--- config.mk ---
export PLATFORM = asap7
export DESIGN_NAME = mux_arb_reg
export DESIGN_NICKNAME = d
export VERILOG_FILES = /design/src/rtl/mux_arb_reg.sv
export SDC_FILE = /design/constraint.sdc
export NUM_CORES = 1
export LEC_CHECK = 0
export BUFFER_PORTS_ARGS = -buffer_cell BUFx2_ASAP7_75t_R
export CORE_ASPECT_RATIO = 1.75
export CORE_MARGIN = 2
export CORE_UTILIZATION = 45
export CORNER = TC
export DETAILED_ROUTE_END_ITERATION = 8
export GPL_ROUTABILITY_DRIVEN = 0
export HOLD_SLACK_MARGIN = 2.0
export PLACE_DENSITY_LB_ADDON = 0.25
export SLEW_MARGIN = 20
export SYNTH_ARGS = -nofsm -noshare
export SYNTH_HDL_FRONTEND = slang
export SYNTH_SLANG_ARGS = --single-unit
--- constraint.sdc ---
# times in ps, capacitances in fF
create_clock -name clk -period 833 [get_ports clk]
set_input_delay 124.95 -clock clk [delete_from_list [all_inputs] [get_ports clk]]
set_output_delay 124.95 -clock clk [all_outputs]
set_load 1 [all_outputs]
--- src/rtl/mux_arb_reg.sv ---
// -----------------------------------------------------------------------------
// mux_arb_reg
//   Parametrised NUM_IN-input, WIDTH-bit registered channel selector with
//   per-input valid/ready handshakes and one output register stage.
//   The winning channel is picked in one of two ways:
//     mode = 0 : fixed select, using the channel index on sel
//     mode = 1 : round-robin, scanning from the channel after the last winner
//
// Ports
//   clk        in   1             rising-edge clock
//   rst        in   1             asynchronous reset, active-high
//   in_data    in   NUM_IN*WIDTH  channel i = in_data[i*WIDTH +: WIDTH]
//   in_valid   in   NUM_IN        channel i offers a word
//   in_ready   out  NUM_IN        channel i word accepted this cycle (one-hot/zero)
//   mode       in   1             0 = fixed select, 1 = round-robin
//   sel        in   SEL_W         channel index used in mode 0
//   out_data   out  WIDTH         registered selected word
//   out_src    out  SEL_W         channel index that out_data came from
//   out_valid  out  1             out_data/out_src hold an undelivered word
//   out_ready  in   1             consumer accepts the word this cycle
//   xfer_count out  32            delivered-word counter (MUX_ARB_STATS_EN only)
//
// Build option
//   MUX_ARB_STATS_EN : when defined, adds xfer_count, which counts every
//                      cycle with out_valid && out_ready and wraps at 2^32.
// -----------------------------------------------------------------------------
module mux_arb_reg #(
    parameter int WIDTH  = 32,
    parameter int NUM_IN = 8,
    parameter int SEL_W  = 3
) (
    input  logic                    clk,
    input  logic                    rst,
    input  logic [NUM_IN*WIDTH-1:0] in_data,
    input  logic [NUM_IN-1:0]       in_valid,
    output logic [NUM_IN-1:0]       in_ready,
    input  logic                    mode,
    input  logic [SEL_W-1:0]        sel,
    output logic [WIDTH-1:0]        out_data,
    output logic [SEL_W-1:0]        out_src,
    output logic                    out_valid,
    input  logic                    out_ready
`ifdef MUX_ARB_STATS_EN
    ,
    output logic [31:0]             xfer_count
`endif
);

    logic [WIDTH-1:0] out_data_reg;
    logic [SEL_W-1:0] out_src_reg;
    logic             out_valid_reg;
    logic [SEL_W-1:0] rr_ptr_reg;

    logic             load_en;
    logic             grant;
    logic [SEL_W-1:0] winner;
    logic [WIDTH-1:0] win_data;
    int               rr_idx;

    logic [WIDTH-1:0] ch_data [NUM_IN];

    generate
        for (genvar gi = 0; gi < NUM_IN; gi++) begin : g_ch
            assign ch_data[gi]  = in_data[gi*WIDTH +: WIDTH];
            assign in_ready[gi] = load_en && grant && (winner == SEL_W'(gi));
        end
    endgenerate

    // The stage can take a new word when empty or when its current word
    // leaves on this same edge.
    assign load_en = !out_valid_reg || out_ready;

    // Winner selection. Comparing sel against every legal index (rather
    // than indexing in_valid with sel) makes sel >= NUM_IN a clean no-grant.
    always_comb begin
        grant  = 1'b0;
        winner = '0;
        rr_idx = 0;
        if (!mode) begin
            for (int i = 0; i < NUM_IN; i++) begin
                if (sel == SEL_W'(i) && in_valid[i]) begin
                    grant  = 1'b1;
                    winner = sel;
                end
            end
        end else begin
            // Scan rr_ptr+1 .. rr_ptr+NUM_IN, wrapping mod NUM_IN (not 2^SEL_W)
            for (int k = 1; k <= NUM_IN; k++) begin
                rr_idx = (int'(rr_ptr_reg) + k) % NUM_IN;
                if (!grant && in_valid[rr_idx]) begin
                    grant  = 1'b1;
                    winner = SEL_W'(rr_idx);
                end
            end
        end
    end

    always_comb begin
        win_data = '0;
        for (int i = 0; i < NUM_IN; i++) begin
            if (winner == SEL_W'(i)) begin
                win_data = ch_data[i];
            end
        end
    end

    always_ff @(posedge clk or posedge rst) begin
        if (rst) begin
            out_data_reg  <= '0;
            out_src_reg   <= '0;
            out_valid_reg <= 1'b0;
            rr_ptr_reg    <= SEL_W'(NUM_IN - 1);
        end else if (load_en) begin
            if (grant) begin
                out_data_reg  <= win_data;
                out_src_reg   <= winner;
                out_valid_reg <= 1'b1;
                if (mode) begin
                    rr_ptr_reg <= winner;
                end
            end else begin
                out_valid_reg <= 1'b0;
            end
        end
    end

    assign out_data  = out_data_reg;
    assign out_src   = out_src_reg;
    assign out_valid = out_valid_reg;

`ifdef MUX_ARB_STATS_EN
    logic [31:0] xfer_count_reg;

    always_ff @(posedge clk or posedge rst) begin
        if (rst) begin
            xfer_count_reg <= '0;
        end else if (out_valid_reg && out_ready) begin
            xfer_count_reg <= xfer_count_reg + 32'd1;
        end
    end

    assign xfer_count = xfer_count_reg;
`endif

endmodule

--- asap7_excerpts/config.mk ---
# Some lines of asap7/config.mk
# The design's config.mk overrides what is set with ?=.
export DONT_USE_CELLS          = *x1p*_ASAP7* *xp*_ASAP7*
export DONT_USE_CELLS          += SDF* ICG*
export PLACE_DENSITY ?= 0.60
export MIN_ROUTING_LAYER       ?= M2
export MIN_CLK_ROUTING_LAYER   ?= M4
export MAX_ROUTING_LAYER       ?= M7
--- asap7_excerpts/tech.lef ---
# Some lines of asap7/lef/asap7_tech_1x_201209.lef
LAYER M2
  TYPE ROUTING ;
  DIRECTION HORIZONTAL ;
  WIDTH 0.018 ;
  PITCH 0.045 0.036 ;
END M2
LAYER M3
  TYPE ROUTING ;
  DIRECTION VERTICAL ;
  PITCH 0.036 ;
  WIDTH 0.018 ;
END M3
LAYER M4
  TYPE ROUTING ;
  DIRECTION HORIZONTAL ;
  PITCH 0.048 ;
  WIDTH 0.024 ;
END M4
LAYER M5
  TYPE ROUTING ;
  DIRECTION VERTICAL ;
  PITCH 0.048 ;
  WIDTH 0.024 ;
END M5
LAYER M6
  TYPE ROUTING ;
  DIRECTION HORIZONTAL ;
  PITCH 0.064 ;
  WIDTH 0.032 ;
END M6
LAYER M7
  TYPE ROUTING ;
  DIRECTION VERTICAL ;
  PITCH 0.064 ;
  WIDTH 0.032 ;
  TYPE ROUTING ;
  DIRECTION VERTICAL ;
END M7
# Some lines of asap7/lef/asap7sc7p5t_28_R_1x_220121a.lef
SITE asap7sc7p5t
  CLASS CORE ;
  SIZE 0.054 BY 0.270 ;
END asap7sc7p5t
--- asap7_excerpts/setRC.tcl ---
# Some lines of asap7/setRC.tcl
# Resistance in kohm and capacitance in fF, per um of wire. Final timing uses extracted values instead.
set_layer_rc -layer M2 -resistance 4.62311E-02 -capacitance 1.84542E-01
set_layer_rc -layer M3 -resistance 3.63251E-02 -capacitance 1.53955E-01
set_layer_rc -layer M4 -resistance 2.03083E-02 -capacitance 1.89434E-01
set_layer_rc -layer M5 -resistance 1.93005E-02 -capacitance 1.71593E-01
set_layer_rc -layer M6 -resistance 1.18619E-02 -capacitance 1.76146E-01
set_layer_rc -layer M7 -resistance 1.25311E-02 -capacitance 1.47030E-01
set_wire_rc -signal -resistance 3.23151E-02 -capacitance 1.73323E-01
set_wire_rc -clock -resistance 5.13971E-02 -capacitance 1.44549E-01
--- asap7_excerpts/cells.lib ---
/* Excerpt of the cell library that the flow read, with its values unchanged. It holds, for a
   selection of cell families, the type with the most total area after synthesis (run 1). Some cells
   of the worst setup path after synthesis (run 1) are included. Some of that path's arcs have their
   delay table, in full. Further tables are examples, with their first few index points only. Units
   and nominal conditions, the same in each file, are given once. Everything else is left out. */
/* asap7/lib/NLDM/asap7sc7p5t_AO_RVT_TT_nldm_211120.lib.gz */
library (asap7sc7p5t_AO_RVT_TT_nldm_211120) {
  delay_model : table_lookup;
  capacitive_load_unit (1,ff);
  leakage_power_unit : "1pW";
  time_unit : "1ps";
  voltage_unit : "1V";
  nom_temperature : 25;
  nom_voltage : 0.7;
  operating_conditions (PVT_0P7V_25C) {
    process : 1;
    temperature : 25;
    voltage : 0.7;
  }
  cell (AO221x1_ASAP7_75t_R) {
    area : 0.1458;
    leakage_power () {
      value : 116.07;
    }
    pin (Y) {
      direction : output;
      function : "(A1 * A2) + (B1 * B2) + (C)";
    }
    pin (A1) {
      direction : input;
      capacitance : 0.47191;
    }
    pin (A2) {
      direction : input;
      capacitance : 0.437606;
    }
    pin (B1) {
      direction : input;
      capacitance : 0.517836;
    }
    pin (B2) {
      direction : input;
      capacitance : 0.484954;
    }
    pin (C) {
      direction : input;
      capacitance : 0.481658;
    }
  }
}
/* asap7/lib/NLDM/asap7sc7p5t_INVBUF_RVT_TT_nldm_220122.lib.gz */
library (asap7sc7p5t_INVBUF_RVT_TT_nldm_211120) {
  lu_table_template (delay_template_7x7_x1) {
    variable_1 : input_net_transition;
    variable_2 : total_output_net_capacitance;
  }
  cell (BUFx2_ASAP7_75t_R) {
    area : 0.0729;
    pin (Y) {
      direction : output;
      function : "A";
      timing () {
        related_pin : "A";
        timing_sense : positive_unate;
        timing_type : combinational;
        cell_rise (delay_template_7x7_x1) {
          index_1 ("5, 10, 20, 40, 80, 160, 320");
          index_2 ("1.44, 2.88, 5.76, 11.52, 23.04, 46.08, 92.16");
          values ( \
            "17.1391, 20.4947, 26.5415, 38.1179, 60.9729, 106.576, 197.685", \
            "18.9382, 22.2233, 28.3809, 39.8884, 62.7182, 108.327, 199.436", \
            "22.2077, 25.515, 31.5351, 43.0399, 65.9169, 111.526, 202.637", \
            "27.6291, 31.04, 37.1229, 48.6769, 71.4952, 117.088, 208.215", \
            "34.9755, 38.488, 44.615, 56.2311, 79.1033, 124.755, 215.846", \
            "44.65, 48.4698, 54.6971, 66.3408, 89.2373, 135.164, 226.117", \
            "56.8816, 61.3067, 67.9985, 79.7046, 102.412, 148.057, 239.265" \
          );
        }
      }
    }
    pin (A) {
      direction : input;
      capacitance : 0.534279;
    }
  }
}
/* asap7/lib/NLDM/asap7sc7p5t_SEQ_RVT_TT_nldm_220123.lib */
library (asap7sc7p5t_SEQ_RVT_TT_nldm_220123) {
  power_lut_template (passive_power_template_7x1) {
    variable_1 : input_transition_time;
  }
  cell (DFFASRHQNx1_ASAP7_75t_R) {
    area : 0.37908;
    leakage_power () {
      value : 288.555;
    }
    pin (QN) {
      direction : output;
      function : "IQN";
    }
    pin (CLK) {
      direction : input;
      capacitance : 0.462899;
      internal_power () {
        when : "(!D * !RESETN * !SETN * !QN)";
        rise_power (passive_power_template_7x1) {
          index_1 ("5, 10");
          values ( \
            "0.267014, 0.264108" \
          );
        }
      }
    }
    pin (D) {
      direction : input;
      capacitance : 0.561679;
    }
    pin (RESETN) {
      direction : input;
      capacitance : 0.73979;
    }
    pin (SETN) {
      direction : input;
      capacitance : 1.07945;
    }
    ff (IQN,IQNN) {
      clear : "!SETN";
      clocked_on : "CLK";
      next_state : "!D";
      preset : "!RESETN";
    }
  }
}
/* asap7/lib/NLDM/asap7sc7p5t_SIMPLE_RVT_TT_nldm_211120.lib.gz */
library (asap7sc7p5t_SIMPLE_RVT_TT_nldm_211120) {
  lu_table_template (delay_template_7x7_x1) {
    variable_1 : input_net_transition;
    variable_2 : total_output_net_capacitance;
  }
  power_lut_template (power_template_7x7_x1) {
    variable_1 : input_transition_time;
    variable_2 : total_output_net_capacitance;
  }
  cell (AND2x2_ASAP7_75t_R) {
    area : 0.08748;
    leakage_power () {
      value : 149.786;
    }
    pin (Y) {
      direction : output;
      function : "(A * B)";
      timing () {
        related_pin : "B";
        timing_sense : positive_unate;
        timing_type : combinational;
        cell_rise (delay_template_7x7_x1) {
          index_1 ("5, 10, 20, 40, 80, 160, 320");
          index_2 ("1.44, 2.88, 5.76, 11.52, 23.04, 46.08, 92.16");
          values ( \
            "19.3874, 22.9997, 29.2926, 41.028, 63.9819, 109.645, 200.823", \
            "21.042, 24.6474, 30.9179, 42.684, 65.5665, 111.298, 202.421", \
            "24.0901, 27.6689, 33.958, 45.7099, 68.6626, 114.338, 205.529", \
            "29.1856, 32.8519, 39.2134, 50.9233, 73.883, 119.549, 210.757", \
            "35.9253, 39.6315, 46.0417, 57.8838, 80.9535, 126.654, 217.862", \
            "44.7857, 48.6958, 55.1477, 66.9493, 90.0904, 136.087, 227.247", \
            "55.5272, 59.9823, 66.7524, 78.5316, 101.355, 147.208, 238.648" \
          );
        }
      }
      internal_power () {
        related_pin : "B";
        rise_power (power_template_7x7_x1) {
          index_1 ("5, 10");
          index_2 ("1.44, 2.88, 5.76");
          values ( \
            "0.175097, 0.183024, 0.191141", \
            "0.171715, 0.179555, 0.187858" \
          );
        }
      }
    }
    pin (A) {
      direction : input;
      capacitance : 0.483326;
    }
    pin (B) {
      direction : input;
      capacitance : 0.526322;
    }
  }
  cell (NAND2x1_ASAP7_75t_R) {
    area : 0.08748;
    pin (Y) {
      direction : output;
      function : "(!A) + (!B)";
      timing () {
        related_pin : "B";
        timing_sense : negative_unate;
        timing_type : combinational;
        cell_fall (delay_template_7x7_x1) {
          index_1 ("5, 10, 20, 40, 80, 160, 320");
          index_2 ("0.72, 1.44, 2.88, 5.76, 11.52, 23.04, 46.08");
          values ( \
            "6.5223, 8.65977, 12.8212, 21.0656, 37.5115, 70.413, 136.198", \
            "8.14373, 10.2745, 14.4145, 22.6994, 39.1016, 72.107, 137.834", \
            "10.2158, 13.1088, 17.7457, 25.9856, 42.3784, 75.3163, 141.036", \
            "12.9037, 16.8992, 23.1671, 32.7547, 49.335, 82.1571, 147.899", \
            "15.9811, 21.3879, 30.0204, 43.0511, 62.8081, 95.4389, 161.352", \
            "19.2702, 26.6206, 38.4652, 56.308, 82.4591, 122.475, 188.335", \
            "21.6028, 31.7518, 47.6553, 72.2157, 108.6, 161.703, 241.635" \
          );
        }
      }
    }
    pin (A) {
      direction : input;
      capacitance : 0.990183;
    }
    pin (B) {
      direction : input;
      capacitance : 0.990331;
    }
  }
}
# After elaboration in Yosys (flattened, before gate mapping)
# Cells that the tools add are included.
# op_classes
n_addsub,8
n_mul,0
div,0
n_lt_le_gt_ge,8
n_eq_ne,14
shift,0
muxes,74
bitwise_logic,8
reduce_logical,45
# op_table
operator,n
32-bit two-way mux,8
3-bit two-way mux,17
1-bit two-way mux,41
4-bit by 5-bit < comparator with 1-bit output (second input constant),8
1-bit binary-select mux with 3-bit select,8
3-bit equality test (second input constant),8
1-bit logical AND,24
3-bit OR reduction,8
3-bit adder (second input constant),4
3-bit by 2-bit equality test with 1-bit output (second input constant),4
1-bit AND (first input constant),8
1-bit logical NOT,8
3-bit by 1-bit adder with 3-bit output (second input constant),2
3-bit by 2-bit adder with 3-bit output (second input constant),2
3-bit by 1-bit equality test with 1-bit output (second input constant),2
3-bit logical NOT,2
3-bit AND reduction,1
2-bit AND reduction,1
1-bit logical OR,1
# word_totals
reg_bits,39
latchBits,0
mem_bits_rw,0
mem_bits_ro,0
in_bits,271
output_inout_bits,44
word_cells,161
mem_count,0

# Logic depth before layout (Yosys ltp)
# Gate-level depths: netlist (run 1).
# depth
ltp_word,45
depth_mapped,15
mapped_depth_nobuf,11

# Worst setup path before layout (run 1)
# No wires, ideal clock.
# synth_path
kind,in2out
startpoint,in in_valid[6]
endpoint,out in_ready[0]
arrival_time_ps,488.3
t_required_ps,708.0
setup_slack_ps,219.7
cell_stages,13
n_path_buf,4
path_cell_list,BUFx2 NAND2x1 OA211x2 OR3x1 OA211x2 AND4x1 AO221x1 OAI21x1 BUFx3 AND3x1 BUFx3 BUFx3 AND2x2
# synth_via
elab_chain_len,35
elab_cells_between_ends,71
classes_between,mux (53); reduce/logical (18)
# synth_rtl
item,line,rtl
from (decl),35,"input logic [NUM_IN-1:0] in_valid,"
1-bit binary-select mux with 3-bit select,90,if (!grant && in_valid[rr_idx]) begin
1-bit two-way mux (not written as such) (2 in series),90,
1-bit two-way mux,90,
1-bit two-way mux,79,if (!mode) begin
1-bit logical NOT,90,
1-bit logical AND,90,
1-bit two-way mux,90,
1-bit two-way mux,79,
[18 not listed],--,
1-bit two-way mux,90,
1-bit two-way mux,79,
1-bit logical NOT,90,
1-bit logical AND,90,
3-bit two-way mux or 1-bit two-way mux (tied branches),90,
3-bit two-way mux or 1-bit two-way mux (tied branches),79,
3-bit logical NOT or 1-bit logical AND (tied branches),65,assign in_ready[gi] = load_en && grant && (winner == SEL_W'(gi));
1-bit logical AND *,65,
to (decl),36,"output logic [NUM_IN-1:0] in_ready,"
# Every way passes the cells marked *; elsewhere a longest branch is shown, timed or not. The select of a mux whose other input is x is not followed.

# Worst setup path in the final report (run 1)
# layout_path
startpoint,reg rr_ptr_reg[0]
endpoint,out in_ready[5]
# layout_via
elab_chain_len,36
elab_cells_between_ends,74
classes_between,add/sub (8); eq/ne (1); mux (49); reduce/logical (16)
# layout_rtl
item,line,rtl
from (decl),52,logic [SEL_W-1:0] rr_ptr_reg;
from (signal assigned),112,rr_ptr_reg <= SEL_W'(NUM_IN - 1);
from (signal assigned),119,rr_ptr_reg <= winner;
3-bit by 1-bit adder with 3-bit output,89,rr_idx = (int'(rr_ptr_reg) + k) % NUM_IN;
1-bit binary-select mux with 3-bit select,90,
1-bit two-way mux (not written as such) (2 in series),90,
1-bit two-way mux,90,
1-bit two-way mux,79,
1-bit logical NOT,90,
1-bit logical AND,90,
1-bit two-way mux,90,
[19 not listed],--,
1-bit two-way mux,90,
1-bit two-way mux,79,
1-bit logical NOT,90,
1-bit logical AND,90,
3-bit two-way mux or 1-bit two-way mux (tied branches),90,
3-bit two-way mux or 1-bit two-way mux (tied branches),79,
3-bit equality test or 1-bit logical AND (tied branches),65,
1-bit logical AND *,65,
# Marks and branches as above.

# Use of the excerpt's cells after synthesis (run 1)
# synth_cell_usage
cell_type,n,total_area_um2
DFFASRHQNx1,39,14.784
AND2x2,72,6.299
AO221x1,41,5.978
BUFx2,35,2.552
NAND2x1,23,2.012
other types (39),375,39.658
all cells,585,71.282

# Slew, load and delay along the worst setup path after synthesis (run 1)
# No wires, ideal clock.
# synth_path_start
kind,in2out
port_arrival_ps,125.0
# synth_arcs
cell_type,pins,edge_in_out,input_transition_ps,fanout,load_fF,arc_delay_ps,out_arrival_ps
BUFx2,A -> Y,rise -> rise,0.0,7,4.92,23.0,147.9
NAND2x1,B -> Y,rise -> fall,25.3,2,0.78,11.2,159.1
OA211x2,B -> Y,fall -> fall,12.7,2,1.10,36.8,195.9
OR3x1,B -> Y,fall -> fall,14.4,4,2.41,37.2,233.1
OA211x2,B -> Y,fall -> fall,23.1,3,2.11,43.2,276.3
AND4x1,B -> Y,fall -> fall,17.9,3,1.41,21.9,298.2
AO221x1,A1 -> Y,fall -> fall,13.0,4,2.57,38.9,337.0
OAI21x1,A2 -> Y,fall -> rise,24.3,2,1.18,17.0,354.0
BUFx3,A -> Y,rise -> rise,21.4,10,5.49,26.9,380.9
AND3x1,C -> Y,rise -> rise,20.4,4,1.94,32.1,413.0
BUFx3,A -> Y,rise -> rise,23.9,10,5.12,27.1,440.1
BUFx3,A -> Y,rise -> rise,19.4,10,4.96,25.6,465.7
AND2x2,B -> Y,rise -> rise,18.8,1,1.00,22.6,488.3
# synth_capture
arrival_time_ps,488.3
t_required_ps,708.0
setup_slack_ps,219.7

==> results of run 1 <==
## critical path: stages, from the launching register on
cell and delay (ps):
DFFASRHQNx1 139, OR2x6 55, XNOR2x1 27, OR3x2 35
AND4x1 44, AND4x1 41, AO221x1 40, OA21x2 68
AND3x1 76, AND2x2 37, BUFx2 20
## path summary, 6_finish.rpt
path	end	slack, ps	cells past startpoint
max	in_ready[5]	56	10
min	out_data[23]	57	1
max reg2reg	out_data[25]	178	12
min reg2reg	out_data[23]	57	1
max in group asynchronous	rr_ptr_reg[2]	661	3
min in group asynchronous	out_data[30]	102	3
## cell type report
type / count / area share, %
inverters: 53 / 2.46
well taps: 122 / 3.69
flip-flops and latches: 39 / 15.3
clock inverters: 1 / 0.0756
multi-input cells: 440 / 51.0
tie cells: 39 / 1.77
clock buffers: 7 / 0.922
repair buffers: 325 / 24.7
## logic make-up after synthesis
family	after synthesis
compound gates	255
buf+inv	105
flops	39
simple gates	178
other cells	1
xor+xnor	7
## through the flow
step                      area, sq um  util, %  worst slack [ps]  cells
after detailed placement         95.5     61.4               127   1018
after global routing             96.5     62.0              39.4   1026
after global placement           95.5     61.4               136   1018
final                            96.5     62.0              55.7   1026
after CTS                        96.5     62.0              62.0   1026
after floorplan                  72.9        -               220    623
## metal layers
layer | GRT usage [%] | share of wire [%] | up-vias | routed length (um)
M7 | 0 | 0 | - | 0
M6 | 0 | 0 | 4 | 0
M5 | 7.86 | 10 | 4 | 326
M4 | 6.72 | 18 | 201 | 557
M3 | 25.4 | 46 | 842 | 1440
M2 | 22.7 | 26 | 4054 | 824
M1 | - | - | 2843 | -
## cells in the mapped netlist (7+ instances only)
library cell / instances
AND2x2: 72
AND3x1: 30
AO211x2: 7
AO21x1: 59
AO221x1: 41
AO222x2: 7
AO22x1: 11
AO32x1: 46
BUFx2: 35
BUFx6f: 7
DFFASRHQNx1: 39
INVx1: 51
NAND2x1: 23
NOR2x1: 12
OA211x2: 19
OA21x2: 19
OA22x2: 25
OAI21x1: 7
OR3x1: 21
## power by group through the flow
stage / sequential (W) / combinational [W] / clock, W
floorplan: 0.000110 / 0.000562 / 0
global placement: 0.000122 / 0.000641 / 0
detailed placement: 0.000122 / 0.000645 / 0
CTS: 0.000120 / 0.000647 / 0.0000404
global route: 0.000122 / 0.000675 / 0.0000419
finish: 0.000121 / 0.000654 / 0.0000399
==> impl_metrics.tcl, run 1 <==
set metrics [dict create \
    wl_mm 3.15 \
    worstReg2RegStart "rr_ptr_reg[0]" \
    intPower_w 0.000438 \
    required_ps 708 \
    grt_pass1_wl_mm 4.40 \
    final_cell_mix "BUFx2, AND2x2, AO21x1" \
    grt_pass1_vias 7195 \
    routedWlPerCell_um 3.07 \
    pwr-share-seq_pct 14.8 \
    start_kind "flip-flop" \
    clk_pin_slew_ps 24 \
    path_max_fanout 30 \
    track_usage_pct 12.7 \
    clock_latency_ps 57 \
    synth_top_area_cell "DFFASRHQNx1" \
    power.total_w 0.000814 \
    drtIter0Drc 259 \
    relSlewSlack_pct 40.7 \
    dieArea_sq_um 279 \
    synth_comb_area_leader "compound AO/OA/AOI/OAI gates" \
    ys_warn_count 1 \
    die_h_um 20.7 \
    ys_seq_elements 39 \
    syn_to_final_growth_pct 35.3 \
    fin_crit_sh_pct 93.3 \
    clock-sinks 39 \
    avgSynthCellArea_sq_um 0.122 \
    rsz0062_at_grt "false" \
    hp-start "out_data[23]" \
    cts_tree "built" \
    ir_drop_mv 3.04 \
    syn_area_sq_um 71.3 \
    final_common_cell "BUFx2" \
    synth.area.top_cells "DFFASRHQNx1, AND2x2, AO221x1" \
    worst_hold_path_type "flip-flop to flip-flop" \
    antennaDiodeCount 0 \
    synth-async-reset-ratio_pct 100 \
    route.detailed.drc 0 \
    final-hold-violation-count 0 \
    final_antenna_net_count 0 \
    yosysSeqAreaShare_pct 20.7 \
    powerDensity_mw_per_mm2 8440 \
    cts_root_buf "BUFx4" \
    synth_cell_types 44 \
    multi_input_area_sq_um 49.2 \
    power.leakage_nw 70.3 \
    vias 7948 \
    cts_hold_buffers 0 \
    numCtsBuffers 5 \
    cts_setup_buffers 0 \
    synthCells 585 \
    slew_violations 0 \
    switching_share_pct 46.2 \
    outcome "finished clean" \
    synth-xor-area-share_pct 1.62 \
    vias_per_cell 7.75 \
    critPathLaunch "rr_ptr_reg[0]" \
    power_frac_comb_pct 80.3 \
    criticalPathCategory "flip-flop to output port" \
    pwr-share-clk_pct 4.9 \
    largest_reg_flops 32 \
    io_pins 315 \
    htreeDepth 2 \
    critPathCaptureType "output port" \
    p_sw_w 0.000376 \
    cts.repair.resized 0 \
    fin_skew_ps 3.45 \
    synthAdderAreaFrac_pct 0 \
    synth_flop_cell "DFFASRHQNx1" \
    synth_compound_area_share_pct 44.8 \
    tns_ps 0 \
    coreArea_sq_um 156 \
    cts.path.max_buffers 2 \
    rows 61 \
    dpl.hpwl_mm 2.61 \
    fmax_ghz 1.29 \
    grt_overflow 0 \
    synth_top_area_share_pct 20.7 \
    fin_nets 1174 \
    whs_ps 57.4 \
    critPathArrivalTime_ps 652 \
    setup_viol 0 \
    nFillCells 915 \
    grt_max_degree 41 \
    yosys.area_share.simple_pct 22.6 \
    period_needed_ps 777 \
    drv_cap 0 \
    seqCellArea_sq_um 14.8 \
    port-buffer-count 314 \
    tightestPinTransition_ps 190 \
    fp.dieW_um 13.5 \
    drive_above_1_share_pct 55.8 \
    firstDrtPassIters 6 \
    start_util_pct 45.8 \
]
Power figures use the tool's default switching activity.
==> run 2, diff against run 1 <==
--- a/config.mk
+++ b/config.mk
@@ -6,8 +6,9 @@
 export NUM_CORES = 1
 export LEC_CHECK = 0
 export BUFFER_PORTS_ARGS = -buffer_cell BUFx2_ASAP7_75t_R
+export CAP_MARGIN = 40
 export CORE_ASPECT_RATIO = 1.75
-export CORE_MARGIN = 2
+export CORE_MARGIN = 1
 export CORE_UTILIZATION = 45
 export CORNER = TC
 export DETAILED_ROUTE_END_ITERATION = 8
==> run 2 against run 1 <==
Non-clock buffer count decreased by 2. Power decreased by 0.27%. Sequential power down 3%. Combinational power barely moved. Register-to-register slack improved by 2 ps. Clock-buffer cell count stayed put. Routed wire length shrank 11%. Largest power group unchanged. Fmax grew 0.47%. Sequential cell count unchanged. Global-route usage increased by 2.4 points. Setup slack improved by 3.6 ps. Clock skew about the same.
==> impl_metrics.tcl, run 2 (synthesis gave the netlist of run 1 again) <==
set metrics [dict create \
    dieArea_sq_um 215 \
    rows 61 \
    nFillCells 934 \
    wl_m4_um 431 \
    track_usage_pct 15.2 \
    final-hold-violation-count 0 \
    drive_above_1_share_pct 55.7 \
    cts_setup_buffers 0 \
    worstReg2RegStart "rr_ptr_reg[0]" \
    grt_pass1_wl_mm 4.07 \
    grt_max_degree 41 \
    slowest_stage "DFFASRHQNx1" \
    htreeDepth 2 \
    tns_ps 0 \
    largest_reg_flops 32 \
    powerDensity_mw_per_mm2 8440 \
    reg2reg_slack_ps 180 \
    crit_chain "OR2x6 -> XNOR2x1 -> OR3x1 -> AND4x1 -> AND4x1 -> AO221x1 -> OA21x2 -> AND3x1 -> AND2x2 -> BUFx2" \
    power.total_w 0.000812 \
    critPathMaxStageDelay_ps 137 \
    period_needed_ps 774 \
    relSlewSlack_pct 42.8 \
    syn_to_final_growth_pct 35.1 \
    final_common_cell "BUFx2" \
    antennaDiodeCount 0 \
    drv_cap 0 \
    seqCellArea_sq_um 14.8 \
    hp-start "out_data[23]" \
    finalWorstSetupSlack_ps 59.3 \
    cts.path.max_buffers 2 \
    clock-sinks 39 \
    grt_overflow 0 \
    final_antenna_net_count 0 \
    firstDrtPassIters 5 \
    routedWlPerCell_um 2.75 \
    clock_latency_ps 58 \
    vias 8009 \
    tightestPinTransition_ps 183 \
    start_kind "flip-flop" \
    route.detailed.drc 0 \
    rsz0062_at_grt "false" \
    cts_hold_buffers 0 \
    slew_violations 0 \
    numCtsBuffers 5 \
    cts_root_buf "BUFx4" \
    final_cell_mix "BUFx2, AND2x2, AO21x1" \
    fin_nets 1172 \
    start_util_pct 45.8 \
    cts.repair.resized 0 \
    coreArea_sq_um 156 \
    fp.dieW_um 11.5 \
    grt_pass1_vias 7278 \
    setup_viol 0 \
    whs_ps 56.9 \
    fmax_ghz 1.29 \
    outcome "finished clean" \
    worst_hold_path_type "flip-flop to flip-flop" \
    power.leakage_nw 70.0 \
    fin_crit_sh_pct 92.9 \
    crit_top_cell "AND4x1" \
    wl_m2_um 780 \
    clk_pin_slew_ps 25 \
    dpl.hpwl_mm 2.27 \
    dr_wl_m3_mm 1.37 \
    fin_skew_ps 3.48 \
    criticalPathCategory "flip-flop to output port" \
    vias_per_cell 7.82 \
    pre_cts_slack_ps 131 \
    io_pins 315 \
    ir_drop_mv 2.97 \
    multi_input_area_sq_um 49.2 \
    critPathLaunch "rr_ptr_reg[0]" \
    wl_mm 2.82 \
    final_util_pct 61.9 \
    drtIter0Drc 224 \
    cts_tree "built" \
    required_ps 708 \
    path_max_fanout 30 \
    port-buffer-count 314 \
    critPathArrivalTime_ps 649 \
    die_h_um 18.7 \
    critPathCaptureType "output port" \
]
-- run 2: changes by cell type in the layout (fill, tap and decap cells not counted), sizes merged --
cell / before / now
BUF: 332 / 330
-- run 2: area by class of cell --
type                       instances  area share (%)
clock buffer                       7           0.924
sequential                        39            15.4
inverter                          53            2.47
clock inverter                     1          0.0757
timing repair buffer             323            24.6
tap                              122            3.69
tie                               39            1.77
multi-input combinational        440            51.1
-- run 2: per-layer routing --
layer  global-route usage [%]  vias to the layer above
M5                       7.08                        4
M6                          0                        0
M2                       29.2                     4091
M7                          0                        -
M1                          -                     2841
M3                       32.4                      864
M4                       5.36                      209
-- run 2: final timing paths --
path | end | cells after the start
worst max-delay path | in_ready[5] | 10
worst min-delay path | out_data[23] | 1
worst max register to register | out_data[25] | 12
worst min register to register | out_data[23] | 1
max in group asynchronous | rr_ptr_reg[0] | 3
min in group asynchronous | out_data[8] | 3
-- run 2: through the flow --
| stage | instances | area, sq um |
|---|---|---|
| 2_1_floorplan | 623 | 72.9 |
| 6_report | 1024 | 96.3 |
| 4_1_cts | 1024 | 96.3 |
| 3_5_place_dp | 1016 | 95.3 |
| 3_3_place_gp | 1016 | 95.3 |
| 5_1_grt | 1024 | 96.3 |
-- run 2: power breakdown --
group | internal (W) | switching, W | total [W]
combinational | 0.000318 | 0.000337 | 0.000655
clock | 0.0000204 | 0.0000200 | 0.0000404
sequential | 0.0000992 | 0.0000176 | 0.000117
total | 0.000437 | 0.000375 | 0.000812
-- run 2: critical path: cells and delay by family, from the launching register on --
kind / cells / cell delay, ps
xor gates and xnor gates: 1 / 26
DFF: 1 / 137
and+or+nand+nor: 6 / 290
AOI/OAI and AO/OA: 2 / 109
buffers and inverters: 1 / 19
==> run 3, diff against run 2 <==
--- a/config.mk
+++ b/config.mk
@@ -11,6 +11,7 @@
 export CORE_MARGIN = 1
 export CORE_UTILIZATION = 45
 export CORNER = TC
+export CTS_BUF_LIST = BUFx2_ASAP7_75t_R BUFx4_ASAP7_75t_R BUFx8_ASAP7_75t_R
 export DETAILED_ROUTE_END_ITERATION = 8
 export GPL_ROUTABILITY_DRIVEN = 0
 export HOLD_SLACK_MARGIN = 2.0
==> run 3 against run 2 <==
Clock skew up 0.32 ps. Critical path depth unchanged. Routed wire length down 0.21%. First-iteration DRC count down 6.7%. Power down 0.55%. Clock power down 12%. Clock-buffer cell count down 1. Combinational power about the same. Critical path type unchanged.
==> impl_metrics.tcl, run 3 (synthesis gave the netlist of run 1 again) <==
set metrics [dict create \
    outcome "finished clean" \
    syn_to_final_growth_pct 34.9 \
    grt_pass1_wl_mm 4.06 \
    grt_overflow 0 \
    relSlewSlack_pct 42.1 \
    die_h_um 18.7 \
    worstReg2RegStart "rr_ptr_reg[0]" \
    slew_violations 0 \
    reg2reg_slack_ps 177 \
    critPathMaxStageDelay_ps 132 \
    fin_nets 1172 \
    power.leakage_nw 69.8 \
    fin_crit_sh_pct 93.1 \
    clock-sinks 39 \
    period_needed_ps 776 \
    vias 7961 \
    critPathArrivalTime_ps 651 \
    setup_viol 0 \
    nFillCells 939 \
    ir_drop_mv 2.95 \
    clk_pin_slew_ps 25 \
    fp.dieW_um 11.5 \
    slowest_stage "DFFASRHQNx1" \
    cts_tree "built" \
    port-buffer-count 314 \
    hp-start "out_data[23]" \
    cts_setup_buffers 0 \
    htreeDepth 2 \
    vias_per_cell 7.77 \
    required_ps 708 \
    critPathCaptureType "output port" \
    worst_hold_path_type "flip-flop to flip-flop" \
    final_antenna_net_count 0 \
    hold_end "out_data[23]" \
    grt_max_degree 41 \
    track_usage_pct 15.2 \
    largest_reg_flops 32 \
    fmax_ghz 1.29 \
    io_pins 315 \
    final-hold-violation-count 0 \
    clock_latency_ps 57 \
    wl_mm 2.81 \
    grt_pass1_vias 7266 \
    final_cells 1024 \
    reg2reg_to "out_data[25]" \
    coreArea_sq_um 156 \
    cts_root_buf "BUFx4" \
    final_common_cell "BUFx2" \
    antennaDiodeCount 0 \
    tightestPinTransition_ps 185 \
    fin_skew_ps 3.80 \
    crit_top_cell "AND4x1" \
    start_util_pct 45.8 \
    route.detailed.drc 0 \
    dp.cells 1016 \
    dieArea_sq_um 215 \
    dpl.hpwl_mm 2.27 \
    final_cell_mix "BUFx2, AND2x2, AO21x1" \
    path_max_fanout 30 \
    drv_cap 0 \
    cts.repair.resized 0 \
    drtIter0Drc 209 \
    drive_above_1_share_pct 55.7 \
    tns_ps 0 \
    rsz0062_at_grt "false" \
    cts.path.max_buffers 2 \
    hold_depth 1 \
    criticalPathCategory "flip-flop to output port" \
    rows 61 \
    cts_hold_buffers 0 \
    routedWlPerCell_um 2.75 \
    powerDensity_mw_per_mm2 8400 \
    crit_chain "INVx4 -> OA211x2 -> OR3x1 -> AND4x1 -> AND4x1 -> AO221x1 -> OA21x2 -> AND3x1 -> AND2x2 -> BUFx2" \
    numCtsBuffers 5 \
    start_kind "flip-flop" \
    critPathLaunch "rr_ptr_reg[0]" \
    rr_worst_depth 12 \
    firstDrtPassIters 6 \
]
## run 3: layout make-up
class | instances | area [sq um] | area share (%)
clock inverter | 2 | 0.131 | 0.136
timing repair buffer | 323 | 23.7 | 24.6
sequential | 39 | 14.8 | 15.4
tie | 39 | 1.71 | 1.77
tap | 122 | 3.56 | 3.70
multi-input combinational | 440 | 49.2 | 51.2
clock buffer | 6 | 0.685 | 0.713
inverter | 53 | 2.38 | 2.47
## run 3: layer usage
layer  wire length (um)  global-route usage (%)  vias up  part of all wire, %
M1                    -                       -     2840                    -
M2                  787                    29.1     4076                   28
M3                 1370                    32.4      842                   49
M4                  423                    5.36      203                   15
M5                  234                    7.14        0                  8.3
M6                    0                       0        0                    0
M7                    0                       0        -                    0
## run 3: worst max-delay path by stage
stage | endpoint | slack, ps
2_1_floorplan | in_ready[0] | 220
3_3_place_gp | in_ready[5] | 141
3_5_place_dp | in_ready[5] | 131
4_1_cts | in_ready[5] | 67
5_1_grt | in_ready[5] | 43
6_report | in_ready[5] | 57
## run 3: where the power goes
| group | internal (W) | switching, W |
|---|---|---|
| clock network | 0.0000157 | 0.0000199 |
| logic | 0.000318 | 0.000338 |
| registers | 0.0000992 | 0.0000178 |
## run 3: worst max-delay path: cells and delay by family, from the launching register on
kind | cells | cell delay, ps
AO/OA/AOI/OAI | 3 | 148
buffers and inverters | 2 | 65
flip-flops | 1 | 132
AND/OR/NAND/NOR | 5 | 240
## run 3: per-stage QoR
| stage | hold WS (ps) | cell area, sq um | total power (W) | worst slack, ps | utilization (%) |
|---|---|---|---|---|---|
| floorplan | 55.2 | 72.9 | 0.000672 | 220 | - |
| global placement | 56.6 | 95.3 | 0.000761 | 141 | 61.2 |
| detailed placement | 57.4 | 95.3 | 0.000765 | 131 | 61.2 |
| global route | 59.3 | 96.1 | 0.000830 | 42.8 | 61.8 |
| CTS | 56.7 | 96.1 | 0.000800 | 67.0 | 61.8 |
| finish | 56.8 | 96.1 | 0.000808 | 57.1 | 61.8 |
